--- src/rtl/countdown_timer.sv ---
// Hours/minutes/seconds BCD countdown timer driven by a go level from the setting stage.
// Counts down once per TICK_DIV clocks, pauses on go low and raises an alarm at zero.
module countdown_timer #(
    parameter int TICK_DIV = 100000000
) (
    input  logic        clk,
    input  logic        rst,
    input  logic [31:0] preset,
    input  logic        go,
    output logic [31:0] disp,
    output logic        running,
    output logic        done,
    output logic        alarm
);

    localparam int PW = (TICK_DIV > 2) ? $clog2(TICK_DIV) : 1;
    localparam logic [PW-1:0] TICK_LAST = PW'(TICK_DIV - 1);

    typedef enum logic [1:0] {IDLE, RUN, PAUSE, FINISH} state_t;

    typedef struct packed {
        logic [3:0] h10;
        logic [3:0] h1;
        logic [3:0] m10;
        logic [3:0] m1;
        logic [3:0] s10;
        logic [3:0] s1;
    } count_t;

    function automatic logic [3:0] clamp_digit(input logic [3:0] d, input logic [3:0] lim);
        return (d > lim) ? lim : d;
    endfunction

    function automatic count_t load_preset(input logic [31:0] p);
        count_t c;
        c.h10 = clamp_digit(p[31:28], 4'd9);
        c.h1  = clamp_digit(p[27:24], 4'd9);
        c.m10 = clamp_digit(p[19:16], 4'd5);
        c.m1  = clamp_digit(p[15:12], 4'd9);
        c.s10 = clamp_digit(p[7:4],   4'd5);
        c.s1  = clamp_digit(p[3:0],   4'd9);
        return c;
    endfunction

    // One-second decrement; each digit borrows from the next only when it wraps.
    function automatic count_t dec_one(input count_t c);
        count_t r;
        r = c;
        if (c.s1 != 4'd0) r.s1 = c.s1 - 4'd1;
        else begin
            r.s1 = 4'd9;
            if (c.s10 != 4'd0) r.s10 = c.s10 - 4'd1;
            else begin
                r.s10 = 4'd5;
                if (c.m1 != 4'd0) r.m1 = c.m1 - 4'd1;
                else begin
                    r.m1 = 4'd9;
                    if (c.m10 != 4'd0) r.m10 = c.m10 - 4'd1;
                    else begin
                        r.m10 = 4'd5;
                        if (c.h1 != 4'd0) r.h1 = c.h1 - 4'd1;
                        else begin
                            r.h1  = 4'd9;
                            r.h10 = c.h10 - 4'd1;
                        end
                    end
                end
            end
        end
        return r;
    endfunction

    state_t        state, state_d;
    logic          go_q;
    logic          armed;
    logic [PW-1:0] presc, presc_d;
    count_t        cnt, cnt_d;
    logic          done_d;

    logic   go_rise;
    logic   tick;
    count_t loaded;
    count_t dec;

    // armed blocks a go that is already high when reset releases from counting as a rising edge.
    assign go_rise = go & ~go_q & armed;
    assign tick    = (presc == TICK_LAST);
    assign loaded  = load_preset(preset);
    assign dec     = dec_one(cnt);

    always_comb begin
        // NOTE: every variable gets a default first so no path can infer a latch.
        state_d = state;
        presc_d = presc;
        cnt_d   = cnt;
        done_d  = 1'b0;
        case (state)
            IDLE: begin
                if (go_rise) begin
                    cnt_d   = loaded;
                    presc_d = '0;
                    if (loaded == '0) begin
                        state_d = FINISH;
                        done_d  = 1'b1;
                    end else begin
                        state_d = RUN;
                    end
                end
            end
            RUN: begin
                if (tick) begin
                    cnt_d   = dec;
                    presc_d = '0;
                    if (dec == '0) begin
                        state_d = FINISH;
                        done_d  = 1'b1;
                    end else if (!go) begin
                        state_d = PAUSE;
                    end
                end else if (!go) begin
                    state_d = PAUSE;
                end else begin
                    presc_d = presc + PW'(1);
                end
            end
            PAUSE: begin
                if (go) state_d = RUN;
            end
            FINISH: begin
                if (!go) state_d = IDLE;
            end
            default: state_d = IDLE;
        endcase
    end

    // NOTE: state is updated with non-blocking assignments so every register samples pre-edge values.
    always_ff @(posedge clk) begin
        if (rst) begin
            state <= IDLE;
            go_q  <= 1'b0;
            armed <= 1'b0;
            presc <= '0;
            cnt   <= '0;
            done  <= 1'b0;
        end else begin
            state <= state_d;
            go_q  <= go;
            armed <= 1'b1;
            presc <= presc_d;
            cnt   <= cnt_d;
            done  <= done_d;
        end
    end

    always_comb begin
        if (state == IDLE)
            disp = {preset[31:24], 4'hF, preset[19:12], 4'hF, preset[7:0]};
        else
            disp = {cnt.h10, cnt.h1, 4'hF, cnt.m10, cnt.m1, 4'hF, cnt.s10, cnt.s1};
    end

    assign running = (state == RUN);
    assign alarm   = (state == FINISH);

endmodule

--- config.mk ---
export PLATFORM = asap7
export DESIGN_NAME = countdown_timer
export DESIGN_NICKNAME = d
export VERILOG_FILES = /design/src/rtl/countdown_timer.sv
export SDC_FILE = /design/constraint.sdc
export NUM_CORES = 1
export LEC_CHECK = 0
export BUFFER_PORTS_ARGS = -buffer_cell BUFx4_ASAP7_75t_R
export CAP_MARGIN = 30
export CORE_MARGIN = 0.5
export CORE_UTILIZATION = 48
export CORNER = TC
export CTS_BUF_LIST = BUFx16f_ASAP7_75t_R
export DETAILED_ROUTE_END_ITERATION = 12
export GPL_TIMING_DRIVEN = 0
export PLACE_DENSITY = 0.67
export SLEW_MARGIN = 0
export SYNTH_ARGS = -nofsm -noshare
export SYNTH_HDL_FRONTEND = slang
export SYNTH_SLANG_ARGS = --single-unit
--- constraint.sdc ---
# times in ps, capacitances in fF
create_clock -name clk -period 725 [get_ports clk]
set_clock_uncertainty 20 [all_clocks]
set_input_delay 36.25 -clock clk [delete_from_list [all_inputs] [get_ports clk]]
set_output_delay 36.25 -clock clk [all_outputs]
set_load 10 [all_outputs]
## Word-level counts from Yosys, hierarchy flattened

Cells that the tools add are included.

- Bits in registers: 56

- Add/subtract/negate cells: 7
- Magnitude comparators: 6
- Eq/ne operators: 9
- Multiplexer cells: 38
- Bitwise operators: 3
- Reduce and logical (&&, ||, !) cells: 12

Operator list:

| kind | count |
|---|---|
| two-way mux 27 bit | 3 |
| one-hot mux 27 bit (2 select lines) | 1 |
| zero test 24 bit | 2 |
| two-way mux 24 bit | 2 |
| two-way mux 4 bit | 12 |
| one-hot mux 24 bit (2 select lines) | 1 |
| two-way mux 32 bit | 1 |
| adder 27 x 1 -> 27 bit (second input constant) | 1 |
| equality test 27 bit (second input constant) | 1 |
| subtractor 4 x 1 -> 4 bit (second input constant) | 6 |
| two-way mux 20 bit | 1 |
| nonzero test 4 bit | 5 |
| greater-than comparator 4 bit (second input constant) | 4 |
| two-way mux 16 bit | 1 |
| two-way mux 2 bit | 7 |
| two-way mux 12 bit | 1 |
| AND reduction 3 bit | 3 |
| greater-than comparator 4 x 3 -> 1 bit (second input constant) | 2 |
| two-way mux 8 bit | 1 |
| one-hot mux 2 bit (4 select lines) | 1 |
| inequality test 2 bit (second input constant) | 3 |
| two-way mux 1 bit | 5 |
| equality test 2 bit (second input constant) | 2 |
| inequality test 3 x 2 -> 1 bit (second input constant) | 1 |
| other kinds (7) | 8 |

## Longest topological paths before layout

Gate-level depths: netlist of the first run.

- Word-level depth: 10
- Depth in mapped cells: 9

## Least setup slack after synthesis of the first run

OpenSTA, ideal clock, no wires.

- Path type: flip-flop to flip-flop
- Start: reg cnt[0] (netlist name)
- End: reg done
- Setup time: 20.3 ps
- Data arrival time: 342.3 ps
- Data required time: 684.7 ps
- Slack: 342.4 ps
- Cell stages (with the launch flop): 9
- Path buffers: 1
- Period minus slack after synthesis: 382.6 ps
- Path through: DFFHQNx1 > AND4x1 > BUFx3 > AND4x1 > XNOR2x2 > OR4x1 > OR5x1 > OAI22x1 > AND3x1

- Cells in the longest elaborated chain, start to end: 6
- Elaborated cells between the ends (all ways): 8

Ends and longest elaborated chain:

| what | line | RTL |
|---|---|---|
| start, declared | 77 | `count_t cnt, cnt_d;` |
| start signal, assigned | 150 | `cnt <= cnt_d;` |
| subtractor 4 x 1 -> 4 bit / nonzero test 4 bit (equally long branches) | 49 | `if (c.s1 != 4'd0) r.s1 = c.s1 - 4'd1;` |
| two-way mux 4 bit / two-way mux 20 bit (equally long branches) | 49 |  |
| zero test 24 bit (*) | 114 | `if (dec == '0) begin` |
| two-way mux 1 bit (*) | 114 |  |
| two-way mux 1 bit (*) | 111 | `if (tick) begin` |
| one-hot mux 1 bit (2 select lines) (*) | 97 | `case (state)` |
| end signal, assigned | 151 | `done <= done_d;` |
| end, declared | 12 | `output logic done,` |

Mark *: on every way between the ends. The rest lies on a longest branch, timed or not.
A chain may end at the register's enable or synchronous reset.

## Final worst setup path of the first run

- Start: reg state[0]
- End: out running

- Cells in the longest elaborated chain, start to end: 1

Ends and longest elaborated chain:

| what | line | RTL |
|---|---|---|
| start, declared | 73 | `state_t state, state_d;` |
| start signal, assigned | 146 | `state <= state_d;` |
| equality test 2 x 1 -> 1 bit | 162 | `assign running = (state == RUN);` |
| end, declared | 11 | `output logic running,` |

Every way passes these cells.

==> impl_metrics.toml, run 1 <==
[worst_setup_path]
r2r_slack_ps = 311
r2r_cells = 8
setup.worst_path.class = "reg2out"
critPathLaunchType = "flip-flop"
critPathBufInv = 5
r2r-end = "done"
crit_chain = "BUFx2 > INVx1 > NAND2x1 > INVx1 > BUFx2 > BUFx4"
required_ps = 669
slowest_stage = "BUFx2"
critPathCaptureType = "primary output"
cpLargestDelayFamily = "buffers and inverters"
crit_arrival_ps = 362
cp_max_fo = 10
cpPeakStageDelay_ps = 50
r2r_start = "cnt[0]"

[place]
io_buffers = 51
place_congestion = 0.573
dp_hpwl_mm = 1.13
placed_cells = 657

[clock_tree]
cts_setup_buffers = 0
cts-root-buf = "BUFx16f"
clkSinkCount = 56
clock_path_buffers = 2
cts_hold_buffers = 0
numCtsBuffers = 5
tritoncts = "done"
htreeDepth = 2
clk_pin_slew_ps = 16
clkLatencyLatePin_ps = 44
cts_resized = 0

[global_route]
grt-ovfl-total = 0
grt_max_degree = 19
grt_pass1_wl_mm = 2.38
grt_pass1_vias = 4668
gr-usage-all-layers = 0.126

[synthesis]
syn-cell-area_sq_um = 59.8
yosys-top-cells-count = "DFFHQNx1 (56), AO21x1 (55), AND3x1 (54), INVx1 (48), BUFx2 (36)"
syn_inst = 517
synth_area_leaders = "DFFHQNx1 (27%), AO21x1 (8.1%), AND3x1 (7.9%)"
ys_warn_count = 1
yosys.area.top_type = "DFFHQNx1"
yosysTopAreaCellShare = 0.273
avgSynthCellArea_sq_um = 0.116
synth-async-reset-ratio = 0
synth-seq-cells = 56
ys_seq_area_frac = 0.273
synthFlopType = "DFFHQNx1"
yosys.cell_types.count = 34
synth_most_common_cell = "DFFHQNx1"

[sta]
relSlewSlack = 0.732
setup_viol = 0
holdWs_ps = 4.25
post-route-period-util = 0.577
fmax_mhz = 2390
hold_viol_final = 0
finalCriticalPeriod_ps = 418
slew_violations = 0
grt_setup_unrepaired = "no"
worst_pin_slew_ps = 85.7
tns_ps = 0

[min_path]
min_from = "go"
holdPathEnd = "go_q"
hold_path.class = "in2reg"
min_path_cells = 2

[detailed_routing]
viasPerCell = 7.84
vias = 5215
detail_route.iter0.violations = 96
post_drt_wl_per_cell_um = 2.29
postRouteAntennaNets = 0
drtPass1Iterations = 4
drc = 0
routed_wl_mm = 1.52

[die]
start_util = 0.488
io_pins = 70
core_area_sq_um = 123
die_area_sq_um = 148
die_h_um = 12.2
dieWidth_um = 12.2
rows = 41

[layout]
layout-drive-gt1-share = 0.331
diodes = 0
nets = 617
area_delta_synth_final_pct = 17.1
final_cells = 665

[power_and_ir_drop]
p_per_area_nw_per_um2 = 4760
p_total_mw = 0.333
p_leak_nw = 62.5
peakVddDrop_mv = 3.22

[status]
status = "completed"

[flow_run]
max_cap_viol_count = 0
==> worst max path at each step <==
stage                     startpoint  endpoint  slack [ps]  cells after the start
final                       state[0]   running         307                      6
after global routing        state[0]   running         300                      6
after CTS                   state[0]   running         315                      6
after detailed placement      cnt[0]      done         314                      8
after global placement        cnt[0]      done         314                      8
after floorplan               cnt[0]      done         342                      8
==> area by class of cell <==
type                       count  area [sq um]
clock buffer                   6          1.92
tap                           82          2.39
inverter                      48          2.10
timing repair buffer          51          5.21
fill                         694          52.6
multi-input combinational    371          38.1
sequential                    56          16.3
tie                            8         0.350
clock inverter                 2         0.379
buffer                        41          3.18
==> cell usage in the layout, fill, tap and decap left out, types with 3 or more instances in the layout <==
master / instances
DFFHQNx1: 56
AND5x1: 5
OR4x1: 13
INVx1: 48
BUFx4: 51
OR3x1: 29
OA21x2: 30
NAND3x1: 4
AND4x1: 16
OA211x2: 14
AOI21x1: 6
AND3x1: 54
NAND2x1: 22
XNOR2x2: 11
BUFx16f: 6
AOI211x1: 8
NOR2x1: 28
BUFx3: 3
OAI21x1: 14
AO21x1: 55
AND2x2: 15
TIEHIx1: 8
AO32x1: 6
XOR2x2: 4
OR5x1: 11
BUFx2: 36
OR2x2: 13
==> where the power goes <==
part	total, mW	switching [mW]	leakage (nW)	internal, mW
clock	0.0966	0.0381	3.26	0.0585
sequential	0.105	0.00590	12.4	0.0993
combinational	0.131	0.0758	46.9	0.0556
total	0.333	0.120	62.5	0.213
==> worst reg2reg max path, delay by kind of cell (launching register included) <==
kind | cells | stage delay, ps
buffers and inverters | 1 | 38
and+or+nand+nor | 5 | 219
xor gates and xnor gates | 1 | 39
AOI/OAI and AO/OA | 1 | 17
DFF | 1 | 68
==> registers in the layout (all words and copies together) (netlist names) <==
register  count
state         2
cnt          24
presc        27
armed         1
done          1
go_q          1
==> layer usage <==
| layer | up-vias | global-route usage | wire length [um] |
|---|---|---|---|
| M5 | 0 | 0.0297 | 40 |
| M6 | 0 | 0 | 0 |
| M2 | 2815 | 0.309 | 587 |
| M7 | - | 0 | 0 |
| M3 | 379 | 0.246 | 736 |
| M1 | 1967 | - | - |
| M4 | 54 | 0.0301 | 160 |
==> per-stage QoR <==
stage                util  setup slack, ps  instance area (sq um)
floorplan               -              342                   60.1
global placement    0.552              314                   67.7
detailed placement  0.552              314                   67.7
CTS                 0.571              315                   70.0
global route        0.571              300                   70.0
finish              0.571              307                   70.0
==> kinds of logic after synthesis <==
kind of cell | share of synthesized area
AOI/OAI and AO/OA | 0.264
xor gates and xnor gates | 0.0403
buffers and inverters | 0.0883
DFF | 0.273
other | 0.000732
and+or+nand+nor | 0.334
Note: power is estimated with default switching activity, not from simulation.
==> inputs of run 2 (changes only) <==
--- a/config.mk
+++ b/config.mk
@@ -5,6 +5,7 @@
 export SDC_FILE = /design/constraint.sdc
 export NUM_CORES = 1
 export LEC_CHECK = 0
+export ABC_AREA = 1
 export BUFFER_PORTS_ARGS = -buffer_cell BUFx4_ASAP7_75t_R
 export CAP_MARGIN = 30
 export CORE_MARGIN = 0.5
@@ -13,7 +14,7 @@
 export CTS_BUF_LIST = BUFx16f_ASAP7_75t_R
 export DETAILED_ROUTE_END_ITERATION = 12
 export GPL_TIMING_DRIVEN = 0
-export PLACE_DENSITY = 0.67
+export PLACE_DENSITY = 0.7
 export SLEW_MARGIN = 0
 export SYNTH_ARGS = -nofsm -noshare
 export SYNTH_HDL_FRONTEND = slang
==> constraint.sdc (replaced) <==
# times in ps, capacitances in fF
create_clock -name clk -period 350 [get_ports clk]
set_clock_uncertainty 20 [all_clocks]
set_input_delay 17.5 -clock clk [delete_from_list [all_inputs] [get_ports clk]]
set_output_delay 17.5 -clock clk [all_outputs]
set_load 10 [all_outputs]
==> impl_metrics.toml, run 2 <==
[clock_tree]
clock_path_buffers = 2
clkLatencyLatePin_ps = 43
tritoncts = "done"
numCtsBuffers = 5
htreeDepth = 2
cts-root-buf = "BUFx16f"
clkSinkCount = 56
clk_pin_slew_ps = 14

[global_route]
grt_pass1_vias = 5263
gr-usage-all-layers = 0.127
grt-ovfl-total = 0
grt_pass1_wl_mm = 2.57
grt_max_degree = 18

[synthesis]
synth_xor_area_frac = 0.0220
yosysTopAreaCellShare = 0.249
synth_most_common_cell = "INVx1"
ys_warn_count = 1
synth_area_leaders = "DFFHQNx1 (25%), NAND2x1 (9.7%), NOR2x1 (8.4%)"
synth_comb_area_leader = "simple AND/OR/NAND/NOR gates"
yosys.area.top_type = "DFFHQNx1"
ys_seq_area_frac = 0.249
syn_inst = 600
yosys-top-cells-count = "INVx1 (89), NAND2x1 (73), NOR2x1 (63), DFFHQNx1 (56), AO21x1 (48)"
synth_compound_area_frac = 0.240
avgSynthCellArea_sq_um = 0.109
yosys.cell_types.count = 38
yosys.area_share.simple = 0.389
synth-seq-cells = 56
synth-async-reset-ratio = 0
syn-cell-area_sq_um = 65.6
synthAdderAreaFrac = 0
synthFlopType = "DFFHQNx1"

[layout]
largest_reg_flops = 27
final_cell_mix = "INVx1 (80), NAND2x1 (68), NOR2x1 (56)"
area_delta_synth_final_pct = 25.2
final_common_cell = "INVx1"
diodes = 0
layout-drive-gt1-share = 0.338
reg_top3 = "presc: 27 flops, cnt: 24 flops, state: 2 flops"
nets = 756
final_core_util = 0.609
largest_register = "presc"

[worst_setup_path]
critPathLaunchType = "flip-flop"
cp_max_fo = 8
setup.worst_path.class = "reg2reg"
critPathCaptureType = "flip-flop"
required_ps = 358
crit_arrival_ps = 357

[power_and_ir_drop]
peakVddDrop_mv = 4.15
clkPwrFrac = 0.242
comb_power_share = 0.468
p_per_area_nw_per_um2 = 9060
switching_share = 0.399
p_seq_frac = 0.290
p_leak_nw = 75.9
p_total_mw = 0.743
p_switching_mw = 0.297
intPower_mw = 0.447

[die]
die_h_um = 12.7
dieWidth_um = 12.7
rows = 43
core_area_sq_um = 135
start_util = 0.486
io_pins = 70
die_area_sq_um = 161

[detailed_routing]
drtPass1Iterations = 4
viasPerCell = 7.05
m2_length_um = 606
postRouteAntennaNets = 0
post_drt_wl_per_cell_um = 2.09
routed_wl_mm = 1.69
drc = 0
m3_length_um = 883
vias = 5699
route.m4.wl_um = 142
detail_route.iter0.violations = 84

[sta]
setup_viol = 0
grt_setup_unrepaired = "yes"
finalCriticalPeriod_ps = 349
hold_viol_final = 0
post-route-period-util = 0.997
worst_pin_slew_ps = 76.7
relSlewSlack = 0.760
slew_violations = 0
fmax_mhz = 2870
setup_ws_ps = 1.01

[place]
place_congestion = 0.601
pre_cts_ws_ps = -42.6
io_buffers = 53
dp_hpwl_mm = 1.23

[flow_run]
max_cap_viol_count = 0

[min_path]
hold_path.class = "in2reg"

[status]
status = "completed"
[run 2: changes by cell type after synthesis, sizes merged, moves of 9 or more]
cell   delta
AOI21    +14
OR3       -9
OR4       -9
OR2      -10
NOR2     +38
INV      +44
AND4     -11
OA21     -13
XNOR2    -10
BUF      -10
NAND2    +56
AND3     -10
[run 2: metal layers]
metal	GRT usage	up-vias	share of wire
M1	-	2223	-
M2	0.280	3035	0.36
M3	0.278	374	0.52
M4	0.0215	67	0.084
M5	0.0339	0	0.032
M6	0	0	0
M7	0	-	0
[run 2: what timing repair did]
item / in CTS / in global routing
setup buffers: 24 / 26
resized for setup: 24 / 14
gates cloned: 0 / 2
hold buffers: 2 / 0
hold endpoints to repair: 2 / 0
setup endpoints to repair: 49 / 24
pin swaps: 14 / 21
[run 2: logic make-up (layout without fill, tap and decap cells)]
| logic type | Yosys count | after routing |
|---|---|---|
| xor+xnor | 9 | 9 |
| flops | 56 | 56 |
| compound gates | 145 | 145 |
| other cells | 1 | 8 |
| buf+inv | 123 | 238 |
| simple gates | 266 | 266 |
[run 2: critical path: stages (launching register included)]
cell,delay (ps)
DFFHQNx1,53
BUFx6f,22
NAND2x2,14
NOR2x2,15
NAND2x2,25
NOR2x2,34
NAND2x1,28
INVx1,14
NOR2x1,16
NAND2x1,13
NOR2x1,15
NAND3x1,17
NOR3x1,17
OAI21x1,13
AOI21x1,13
[run 2: worst paths after layout]
kind / endpoint / cells past startpoint / slack (ps) / startpoint
max: state[1] / 14 / 1 / cnt[0]
min: go_q / 3 / 1 / go
max reg2reg: state[1] / 14 / 1 / cnt[0]
min reg2reg: cnt[23] / 1 / 34 / cnt[23]
[run 2: metrics by stage]
step	std cells	hold WS (ps)	setup TNS [ps]	area, sq um
detailed placement	746	25.0	-1255	74.0
global placement	746	25.3	-1139	74.0
CTS	780	0.302	-6.65	79.2
global route	808	4.93	-32.8	82.1
floorplan	607	-2.48	-5.05	66.1
finish	808	1.28	0	82.1
[run 2: final cells by class]
cell class	count	area [sq um]
Fill cell	790	52.7
Multi-Input combinational cell	420	43.5
Sequential cell	56	16.4
Timing Repair Buffer	107	10.3
Inverter	92	4.26
Buffer	31	2.78
Tap cell	86	2.51
Clock buffer	5	1.60
Clock inverter	3	0.423
Tie cell	8	0.350
[run 2: power by group through the flow]
stage | sequential (mW) | clock, mW | combinational (mW)
2_1_floorplan | 0.220 | 0 | 0.258
3_5_place_dp | 0.222 | 0 | 0.312
5_1_grt | 0.216 | 0.187 | 0.360
4_1_cts | 0.216 | 0.181 | 0.338
6_report | 0.216 | 0.180 | 0.348
3_3_place_gp | 0.221 | 0 | 0.311
==> inputs of run 3 (changes only) <==
--- a/config.mk
+++ b/config.mk
@@ -11,7 +11,7 @@
 export CORE_MARGIN = 0.5
 export CORE_UTILIZATION = 48
 export CORNER = TC
-export CTS_BUF_LIST = BUFx16f_ASAP7_75t_R
+export CTS_BUF_LIST = BUFx8_ASAP7_75t_R
 export DETAILED_ROUTE_END_ITERATION = 12
 export GPL_TIMING_DRIVEN = 0
 export PLACE_DENSITY = 0.7
==> impl_metrics.toml, run 3 (same netlist as run 2, synthesis figures left out) <==
[status]
status = "completed"

[place]
io_buffers = 53
place_congestion = 0.601
placed_cells = 746
dp_hpwl_mm = 1.23

[worst_setup_path]
crit_arrival_ps = 374
required_ps = 376
critPathLaunchType = "flip-flop"
cp_max_fo = 5
critPathCaptureType = "flip-flop"
setup.worst_path.class = "reg2reg"

[clock_tree]
numCtsBuffers = 5
clkLatencyLatePin_ps = 52
cts-root-buf = "BUFx8"
tritoncts = "done"
htreeDepth = 2
clk_pin_slew_ps = 21
clkSinkCount = 56
clock_path_buffers = 2

[power_and_ir_drop]
clkPwrFrac = 0.176
p_seq_frac = 0.311
peakVddDrop_mv = 3.69
p_per_area_nw_per_um2 = 8310
intPower_mw = 0.399
p_leak_nw = 76.9
comb_power_share = 0.513
switching_share = 0.421
p_total_mw = 0.688
p_switching_mw = 0.289

[sta]
fmax_mhz = 2870
worst_pin_slew_ps = 76.4
grt_setup_unrepaired = "yes"
setup_viol = 0
finalCriticalPeriod_ps = 348
relSlewSlack = 0.761
slew_violations = 0
hold_viol_final = 0
post-route-period-util = 0.995

[die]
io_pins = 70
start_util = 0.486
die_area_sq_um = 161
die_h_um = 12.7
core_area_sq_um = 135
dieWidth_um = 12.7
rows = 43

[layout]
largest_reg_flops = 27
area_delta_synth_final_pct = 26.3
diodes = 0
layout-drive-gt1-share = 0.354
final_core_util = 0.614
final_common_cell = "INVx1"
final_cells = 827
nets = 775
multi_input_area_sq_um = 43.5
final_cell_mix = "INVx1 (81), NAND2x1 (69), BUFx3 (60)"
reg_top3 = "presc: 27 flops, cnt: 24 flops, state: 2 flops"
largest_register = "presc"
seq_area_sq_um = 16.4
fillCellCount = 793

[global_route]
grt_pass1_wl_mm = 2.57
grt_pass1_vias = 5251
gr-usage-all-layers = 0.127
grt_max_degree = 18
grt-ovfl-total = 0

[detailed_routing]
postRouteAntennaNets = 0
drc = 0
routed_wl_mm = 1.69
post_drt_wl_per_cell_um = 2.04
detail_route.iter0.violations = 113
drtPass1Iterations = 4
vias = 5744
viasPerCell = 6.95

[min_path]
hold_path.class = "in2reg"

[flow_run]
max_cap_viol_count = 0
run 3: layout make-up:
type                       instances  share of cell area
tie                                8             0.00423
inverter                          92              0.0513
tap                               86              0.0303
multi-input combinational        420               0.525
buffer                            30              0.0319
clock inverter                     3             0.00511
clock buffer                       5              0.0106
timing repair buffer             127               0.144
sequential                        56               0.198
run 3: worst paths after layout:
kind	from	to	slack [ps]	depth (start not counted)
worst max-delay path	cnt[12]	state[1]	2	12
worst min-delay path	preset[16]	cnt[12]	2	4
worst max register to register	cnt[12]	state[1]	2	12
worst min register to register	cnt[23]	cnt[23]	34	1
run 3: per-stage QoR:
step                      setup TNS, ps  instance area (sq um)  hold slack, ps  setup WS, ps
after floorplan                   -5.05                   66.1           -2.48         -3.58
after global placement            -1139                   74.0            25.3         -37.6
after detailed placement          -1255                   74.0            25.0         -42.6
after CTS                         -8.33                   79.0           0.686         -2.36
after global routing              -44.3                   82.8           0.489         -7.53
final                                 0                   82.8            1.52          1.71
run 3: layer usage:
layer  vias up  GRT usage  wire length [um]
M1        2261          -                 -
M6           0          0                 0
M4          57     0.0215               152
M5           0     0.0328                40
M2        3076      0.284               609
M3         350      0.274               887
M7           -          0                 0
run 3: worst max-delay path, stage by stage, from the launching register on:
cell and delay [ps]:
DFFHQNx2 74, NAND2x2 22, NOR2x2 24, AND3x1 42
NAND2x1 18, INVx1 15, NOR2x1 15, NAND2x1 16
NOR2x1 16, NAND3x1 25, NOR3x1 24, OAI21x1 17
AOI21x1 11
run 3: timing repair:
| action | 4_1_cts | 5_1_grt |
|---|---|---|
| hold buffers | 9 | 1 |
| endpoints found under the setup margin | 49 | 26 |
| gates resized for setup | 24 | 13 |
| setup buffers | 24 | 38 |
| gates cloned | 0 | 2 |
| pin swaps | 11 | 31 |
| endpoints found under the hold margin | 11 | 1 |
run 3: power by group through the flow:
| stage | registers (mW) | clock network (mW) | logic, mW |
|---|---|---|---|
| 3_3_place_gp | 0.221 | 0 | 0.311 |
| 3_5_place_dp | 0.222 | 0 | 0.312 |
| 4_1_cts | 0.213 | 0.123 | 0.339 |
| 2_1_floorplan | 0.220 | 0 | 0.258 |
| 6_report | 0.214 | 0.121 | 0.353 |
| 5_1_grt | 0.214 | 0.128 | 0.365 |
